[src/rtl/pwm_pkg.sv]
// Shared types and helpers for the center-aligned triangle PWM generator.
package pwm_pkg;

   localparam int CW_DEFAULT = 4;
   localparam int DUTY_MAX   = 16;

   typedef enum logic [2:0] {
      S_IDLE,
      S_LO,
      S_DT_UP,
      S_HI,
      S_DT_DN
   } pwm_state_e;

   function automatic int unsigned clamp_duty(input int unsigned d, input int unsigned dmax);
      return (d > dmax) ? dmax : d;
   endfunction

endpackage

[src/rtl/deadtime_gen.sv]
// Complementary gate driver: Moore FSM inserting DEAD both-low cycles on every
// side change; outputs are registered from the next-state decode.
module deadtime_gen
   import pwm_pkg::*;
#(
   parameter int DEAD = 2
) (
   input  logic clk,
   input  logic reset,
   input  logic i_enable,
   input  logic i_ref,
   output logic o_hi,
   output logic o_lo
);

   // Counter is wide enough for the full DEAD range of 1..15.
   localparam int DW = 4;

   pwm_state_e    r_state, w_state_nxt;
   logic [DW-1:0] r_dcnt, w_dcnt_nxt;
   logic          r_hi, r_lo;
   logic          w_dt_done;

   assign w_dt_done = (r_dcnt == DW'(DEAD - 1));

   always_ff @(posedge clk) begin
      if (reset) begin
         r_state <= S_IDLE;
         r_dcnt  <= '0;
         r_hi    <= 1'b0;
         r_lo    <= 1'b0;
      end else begin
         r_state <= w_state_nxt;
         r_dcnt  <= w_dcnt_nxt;
         r_hi    <= (w_state_nxt == S_HI);
         r_lo    <= (w_state_nxt == S_LO);
      end
   end

   always_comb begin
      w_state_nxt = r_state;
      w_dcnt_nxt  = r_dcnt;
      if (!i_enable) begin
         w_state_nxt = S_IDLE;
      end else begin
         case (r_state)
            S_IDLE: begin
               w_dcnt_nxt  = '0;
               w_state_nxt = i_ref ? S_DT_UP : S_LO;
            end
            S_LO: begin
               if (i_ref) begin
                  w_state_nxt = S_DT_UP;
                  w_dcnt_nxt  = '0;
               end
            end
            // A ref drop mid-dead-time falls straight back to the low side.
            S_DT_UP: begin
               if (!i_ref)         w_state_nxt = S_LO;
               else if (w_dt_done) w_state_nxt = S_HI;
               else                w_dcnt_nxt  = r_dcnt + DW'(1);
            end
            S_HI: begin
               if (!i_ref) begin
                  w_state_nxt = S_DT_DN;
                  w_dcnt_nxt  = '0;
               end
            end
            S_DT_DN: begin
               if (i_ref)          w_state_nxt = S_HI;
               else if (w_dt_done) w_state_nxt = S_LO;
               else                w_dcnt_nxt  = r_dcnt + DW'(1);
            end
            default: w_state_nxt = S_IDLE;
         endcase
      end
   end

   assign o_hi = r_hi;
   assign o_lo = r_lo;

endmodule

[src/rtl/triangle_pwm_gen.sv]
// Center-aligned PWM: double-buffered duty compared against a triangle count,
// complementary gates with dead time, and a once-per-period valley strobe.
module triangle_pwm_gen
   import pwm_pkg::*;
#(
   parameter int CW   = CW_DEFAULT,
   parameter int DEAD = 2
) (
   input  logic          clk,
   input  logic          reset,
   input  logic [CW-1:0] count_in,
   input  logic          enable,
   input  logic [CW:0]   duty_in,
   input  logic          duty_load,
   output logic          pwm_hi,
   output logic          pwm_lo,
   output logic          period_pulse,
   output logic [CW:0]   duty_active
);

   localparam int unsigned DUTY_LIM = (CW == CW_DEFAULT) ? DUTY_MAX : (1 << CW);

   logic [CW:0]   r_pending;
   logic          r_pending_vld;
   logic [CW:0]   r_duty_active;
   logic          r_ref;
   logic [CW-1:0] r_prev_count;
   logic          r_period_pulse;

   logic [CW:0]   w_duty_clamped;
   logic          w_valley;

   assign w_duty_clamped = (CW+1)'(clamp_duty(32'(duty_in), DUTY_LIM));
   assign w_valley       = (count_in == '0);

   always_ff @(posedge clk) begin
      if (reset) begin
         r_pending      <= '0;
         r_pending_vld  <= 1'b0;
         r_duty_active  <= '0;
         r_ref          <= 1'b0;
         r_prev_count   <= '0;
         r_period_pulse <= 1'b0;
      end else begin
         r_prev_count   <= count_in;
         r_ref          <= ({1'b0, count_in} < r_duty_active);
         // Only the 1->0 step marks a valley, so the lone zeros after a counter reset stay quiet.
         r_period_pulse <= w_valley && (r_prev_count == CW'(1));
         if (w_valley && r_pending_vld) begin
            r_duty_active <= r_pending;
            r_pending_vld <= 1'b0;
         end
         // A same-edge load wins over the transfer's clear: old value moves, new one waits.
         if (duty_load) begin
            r_pending     <= w_duty_clamped;
            r_pending_vld <= 1'b1;
         end
      end
   end

   deadtime_gen #(.DEAD(DEAD)) u_deadtime (
      .clk      (clk),
      .reset    (reset),
      .i_enable (enable),
      .i_ref    (r_ref),
      .o_hi     (pwm_hi),
      .o_lo     (pwm_lo)
   );

   assign period_pulse = r_period_pulse;
   assign duty_active  = r_duty_active;

endmodule

[config.mk]
export PLATFORM = asap7
export DESIGN_NAME = triangle_pwm_gen
export DESIGN_NICKNAME = d
export VERILOG_FILES = /design/src/rtl/pwm_pkg.sv /design/src/rtl/deadtime_gen.sv /design/src/rtl/triangle_pwm_gen.sv
export SDC_FILE = /design/constraint.sdc
export NUM_CORES = 1
export LEC_CHECK = 0
export BUFFER_PORTS_ARGS = -buffer_cell BUFx4_ASAP7_75t_R
export CAP_MARGIN = 40
export CORE_MARGIN = 0.5
export CORE_UTILIZATION = 55
export CORNER = TC
export DETAILED_ROUTE_END_ITERATION = 6
export PLACE_DENSITY = 0.79
export RECOVER_POWER = 100
export SETUP_SLACK_MARGIN = 10.0
export SLEW_MARGIN = 30
export SYNTH_ARGS = -nofsm -noshare
export SYNTH_HDL_FRONTEND = slang
export SYNTH_HIERARCHICAL = 1
export SYNTH_MINIMUM_KEEP_SIZE = 0
export SYNTH_SLANG_ARGS = --single-unit
[constraint.sdc]
# times in ps, capacitances in fF
create_clock -name clk -period 412 [get_ports clk]
set_clock_uncertainty 10 [all_clocks]
set_input_delay 41.2 -clock clk [delete_from_list [all_inputs] [get_ports clk]]
set_output_delay 41.2 -clock clk [all_outputs]
set_load 5 [all_outputs]
---- After elaboration in Yosys (flattened, before gate mapping) ----
Index checks and enable logic that the tools add are counted.
Widths: inputs -> output; s select.
word-level totals
  output and inout bits ................... 8
  register bits ........................... 26
  logic and storage cells ................. 50
  input bits .............................. 13
operators by class
  reduce and logical (&&, ||, !) cells .... 7
  equality and inequality tests ........... 12
  $lt $le $gt $ge ......................... 2
  muxes and demuxes ....................... 18
  add/subtract/negate cells ............... 1
operators by type and width
  operator             number
  $mux 3               7
  $mux 4               5
  $pmux 4 s5           1
  $pmux 3 s5           1
  $eq 3x2->1 const B   3
  $eq 4x1->1 const B   2
  $ne 2x2->1 const B   4
  $eq 3x1->1 const B   2
  $reduce_and 6->1     1
  $gt 5x5->1 const B   1
  $lt 4x5->1           1
  $mux 5               1
  $reduce_bool 5->1    1
  $add 4x1->4 const B  1
  $logic_not 4->1      1
  $eq 3x3->1 const B   1
  $logic_not 3->1      1
  $logic_and 1x1->1    2
  $mux 1               2
  $mux 2               1
  $reduce_bool 2->1    1

---- Logic depth before layout (Yosys ltp) ----
  depth after elaboration ................. 6
  depth in mapped cells ................... 6
  gate-level depth less buffers ........... 6

---- Modules after synthesis ----
Netlist, hierarchy kept.
modules (own cells, without submodules)
  module            instances  area each (um^2)  cells an instance
  triangle_pwm_gen  1          10.002            76
  deadtime_gen      1          8.136             69

---- Worst setup path before layout ----
No wires, ideal clock.
  path kind ............................... flip-flop to flip-flop
  start point ............................. reg r_ref
  end point ............................... reg u_deadtime.r_dcnt[3]
  buffers on the path ..................... 0
  cell stages (with the launch flop) ...... 7
  data required time ...................... 395.7 ps
  clock period less this slack ............ 229.0 ps
  path slack .............................. 183.0 ps
  arrival ................................. 212.7 ps
  cells stage by stage .................... DFFHQNx1 -> INVx1 -> INVx2 -> AND5x2 -> NOR2x1 -> AO32x1 -> AO32x1
between the ends
  word-level cells in the longest chain between the ends .. 2
  elaborated cells between the ends (all ways) .. 5
ends and longest elaborated chain
  element                       RTL line                RTL
  start, declared               triangle_pwm_gen.sv:26  logic r_ref;
  start signal, assigned        triangle_pwm_gen.sv:46  r_ref <= ({1'b0, count_in} < r_duty_active);
  $ne 2x2->1 (no line)          n/a
  $reduce_and 6->1 (no line) *  n/a
  end signal, assigned          deadtime_gen.sv:34      r_dcnt <= w_dcnt_nxt;
  end, declared                 deadtime_gen.sv:20      logic [DW-1:0] r_dcnt, w_dcnt_nxt;
Mark *: on every way between the ends. The rest lies on a longest branch, timed or not.
A chain may end at the register's enable or synchronous reset.

---- Worst setup path in the final report ----
  start point ............................. reg u_deadtime.r_state[0]
  end point ............................... reg u_deadtime.r_dcnt[1]
between the ends
  word-level cells in the longest chain between the ends .. 3
  elaborated cells between the ends (all ways) .. 12
ends and longest elaborated chain
  element                                                    RTL line            RTL
  start, declared                                            deadtime_gen.sv:19  pwm_state_e r_state, w_state_nxt;
  start signal, assigned                                     deadtime_gen.sv:33  r_state <= w_state_nxt;
  $eq 3x1->1, or another cell as far along                   deadtime_gen.sv:46  case (r_state)
  $reduce_bool 5->1 (no line) or $ne 2x2->1 (tied branches)  n/a
  $reduce_and 6->1 (no line)                                 n/a
Parallel ways exist; a longest one is shown, timed or not.

==> out/qor.txt <==
WS Path Type: register to register
Nets: 181
Maximum clock insertion buffer count: 2
CP max stage delay: 92 ps
Number of buffers created by CTS: 3
TritonRoute pass-1 iters: 2
I/O Buffers: 20
GRT overflow: 0
R2R cell count: 5
GP Congestion: 0.486
Post-DRT Antenna Nets: 0
Final design instance area without fill: 21.4 µm²
Leakage Power: 20.0 nW
P&R area growth vs syn: 18.2%
Cell count after synthesis: 145
Share of layout cells above drive strength 1: 41.9%
Reg-to-Reg Start: u_deadtime/r_state[0]
Synth cell count leaders: DFFHQNx1, INVx1, AND3x1, AND2x2
Vias in the first global route: 1147
Dpl hpwl: 206 µm
Post-synth top area share: 41.8%
Total Routing Usage GR: 8.16%
Critical path peak fanout: 12
Syn Nets: 158
Vias/cell: 6.06
Final TNS setup: 0 ps
Fill cells: 178
Clock latency on the worst-skew pair: 51 ps
Pwr per Cell Area: 5840 nW/µm²
Dominant delay contributor by cell family on the critical path: flip-flops
Total core area: 32.1 µm²
Final worst-path cycle share: 64.7%
Fmax achieved: 3750 MHz
Die height: 6.74 µm
Crit-path cells: INVx1 > AND5x2 > NOR2x1 > AO32x1 > AO32x1
Worst VDD drop: 4.19 mV
First-pass GRT wire length: 461 µm
Dpl ws: 152 ps
Clk sinks: 26
# rows: 21
Final setup fails: 0
Critical path buffer and inverter count: 1
Ys async rst share: 0%
Largest net degree at the start of global routing: 16
Post-layout minimum cycle time: 266 ps
I/O pins: 21
Hold_sp: count_in[3]
Via Count: 1266
Initial Utilization: 56.4%
Crit-path slowest cell: DFFHQNx1
Most frequent cell after synthesis: DFFHQNx1
Worst Slack Setup Final: 146 ps
Root Buffer: BUFx2
Synthesis warning total: 33
Seq cells post-synth: 26
Crit start category: register
Sequential-to-total area share from yosys stat: 41.8%
Worst hold path type: primary input to register
CTS tree: built
Total wire length: 273 µm
Worst EP required: 456 ps
H-tree levels: 1
Die Area: 45.5 µm²
Cell area after synthesis: 18.1 µm²
Max-slew headroom: 72.6%
Run status: completed
Syn avg cell area: 0.125 µm²
Drt initial violations: 58
RSZ-0062 raised after global routing: no
Worst EP arrival: 310 ps
Crit-path most repeated cell: AO32x1
Die X: 6.74 µm
FF-to-FF End: u_deadtime/r_dcnt[1]
Max-cap check violation count: 0
Cell variety after synth: 29
Reg2reg setup slack: 146 ps
Worst Max-Slew Pin Slew: 87.6 ps
Crit. End Element: register
WL/cell: 1.31 µm
Drt drc: 0
# Post-CTS Setup Buffers: 0
Final Hold Viols: 0
Pins Over Slew Limit: 0
Area contributors post-synth: DFFHQNx1, AND3x1, INVx1, AND2x2, OA211x2
Area leader, netlist: DFFHQNx1
Worst hold endpoint: r_prev_count[3]
Ant. Diodes: 0
Hold Path Stages: 2
Clock Pin Slew Worst Setup and Hold Paths: 45 ps
Placed cell area: 20.8 µm²
Top FF cell, synth: DFFHQNx1
layout by cell type (no fill, tap or decap), types with 3 or more instances in the layout:
| master | n |
|---|---|
| INVx2 | 4 |
| AND3x1 | 13 |
| DFFHQNx1 | 26 |
| OA211x2 | 8 |
| AND2x2 | 11 |
| INVx1 | 25 |
| NAND2x1 | 7 |
| OA21x2 | 8 |
| BUFx4 | 20 |
| AOI21x1 | 3 |
| AO21x1 | 4 |
| AO32x1 | 4 |
| NOR2x1 | 7 |
| AND4x1 | 3 |
| BUFx2 | 7 |
kinds of logic (layout without fill, tap and decap cells):
family	count (synthesis)	in the layout	synth area share, %
buffers and inverters	35	57	10.4
adders and majority gates	1	1	0.723
and+or+nand+nor	51	51	26.8
AOI/OAI and AO/OA	31	31	19.5
DFF	26	26	41.8
xor gates and xnor gates	1	1	0.884
layout make-up:
type | instances | area [µm²] | area share, %
clock buffer | 3 | 0.219 | 1.02
inverter | 29 | 1.33 | 6.19
timing repair buffer | 24 | 2.33 | 10.9
tap | 42 | 1.22 | 5.71
clock inverter | 1 | 0.0729 | 0.340
multi-input combinational | 84 | 8.68 | 40.5
sequential | 26 | 7.58 | 35.4
where the power goes:
group | leakage (nW) | internal (mW) | switching (mW)
clock network | 0.281 | 0.00866 | 0.0232
logic | 14.0 | 0.00847 | 0.00725
registers | 5.78 | 0.0760 | 0.00159
per-stage QoR:
stage	std cells	power, mW	hold WS [ps]	utilization, %
final	209	0.125	3.17	66.7
after global routing	209	0.128	0.659	66.7
after CTS	206	0.125	0.444	66.0
after detailed placement	201	0.0961	45.7	64.9
after global placement	201	0.0957	44.6	64.9
after floorplan	145	0.0907	25.9	-
per-layer routing:
layer	track usage [%]	wire (µm)	up-vias
M1	-	-	534
M2	19.1	108	657
M3	15.9	137	59
M4	2.04	16	16
M5	3.00	11	0
M6	0	0	0
M7	0	0	-
timing repair:
item	in CTS	in global routing
gates resized for setup	0	0
hold buffers	1	3
endpoints found under the hold margin	1	3
worst max path at each step:
stage	start	to	slack, ps	cells after the start
final	u_deadtime/r_state[0]	u_deadtime/r_dcnt[1]	146	5
after global routing	u_deadtime/r_state[0]	u_deadtime/r_dcnt[1]	142	5
after CTS	u_deadtime/r_state[0]	u_deadtime/r_dcnt[1]	149	5
after detailed placement	u_deadtime/r_state[0]	u_deadtime/r_dcnt[3]	152	5
after global placement	u_deadtime/r_state[0]	u_deadtime/r_dcnt[3]	158	5
after floorplan	r_ref	u_deadtime/r_dcnt[3]	183	6
sequential cells by signal, indices dropped and copies added, names as in the netlist:
register	count
u_deadtime/r_state	3
duty_active	5
u_deadtime/r_dcnt	4
u_deadtime/o_hi	1
r_ref	1
r_pending_vld	1
u_deadtime/o_lo	1
r_pending	5
r_prev_count	4
period_pulse	1
Power figures use the tool's default switching activity.
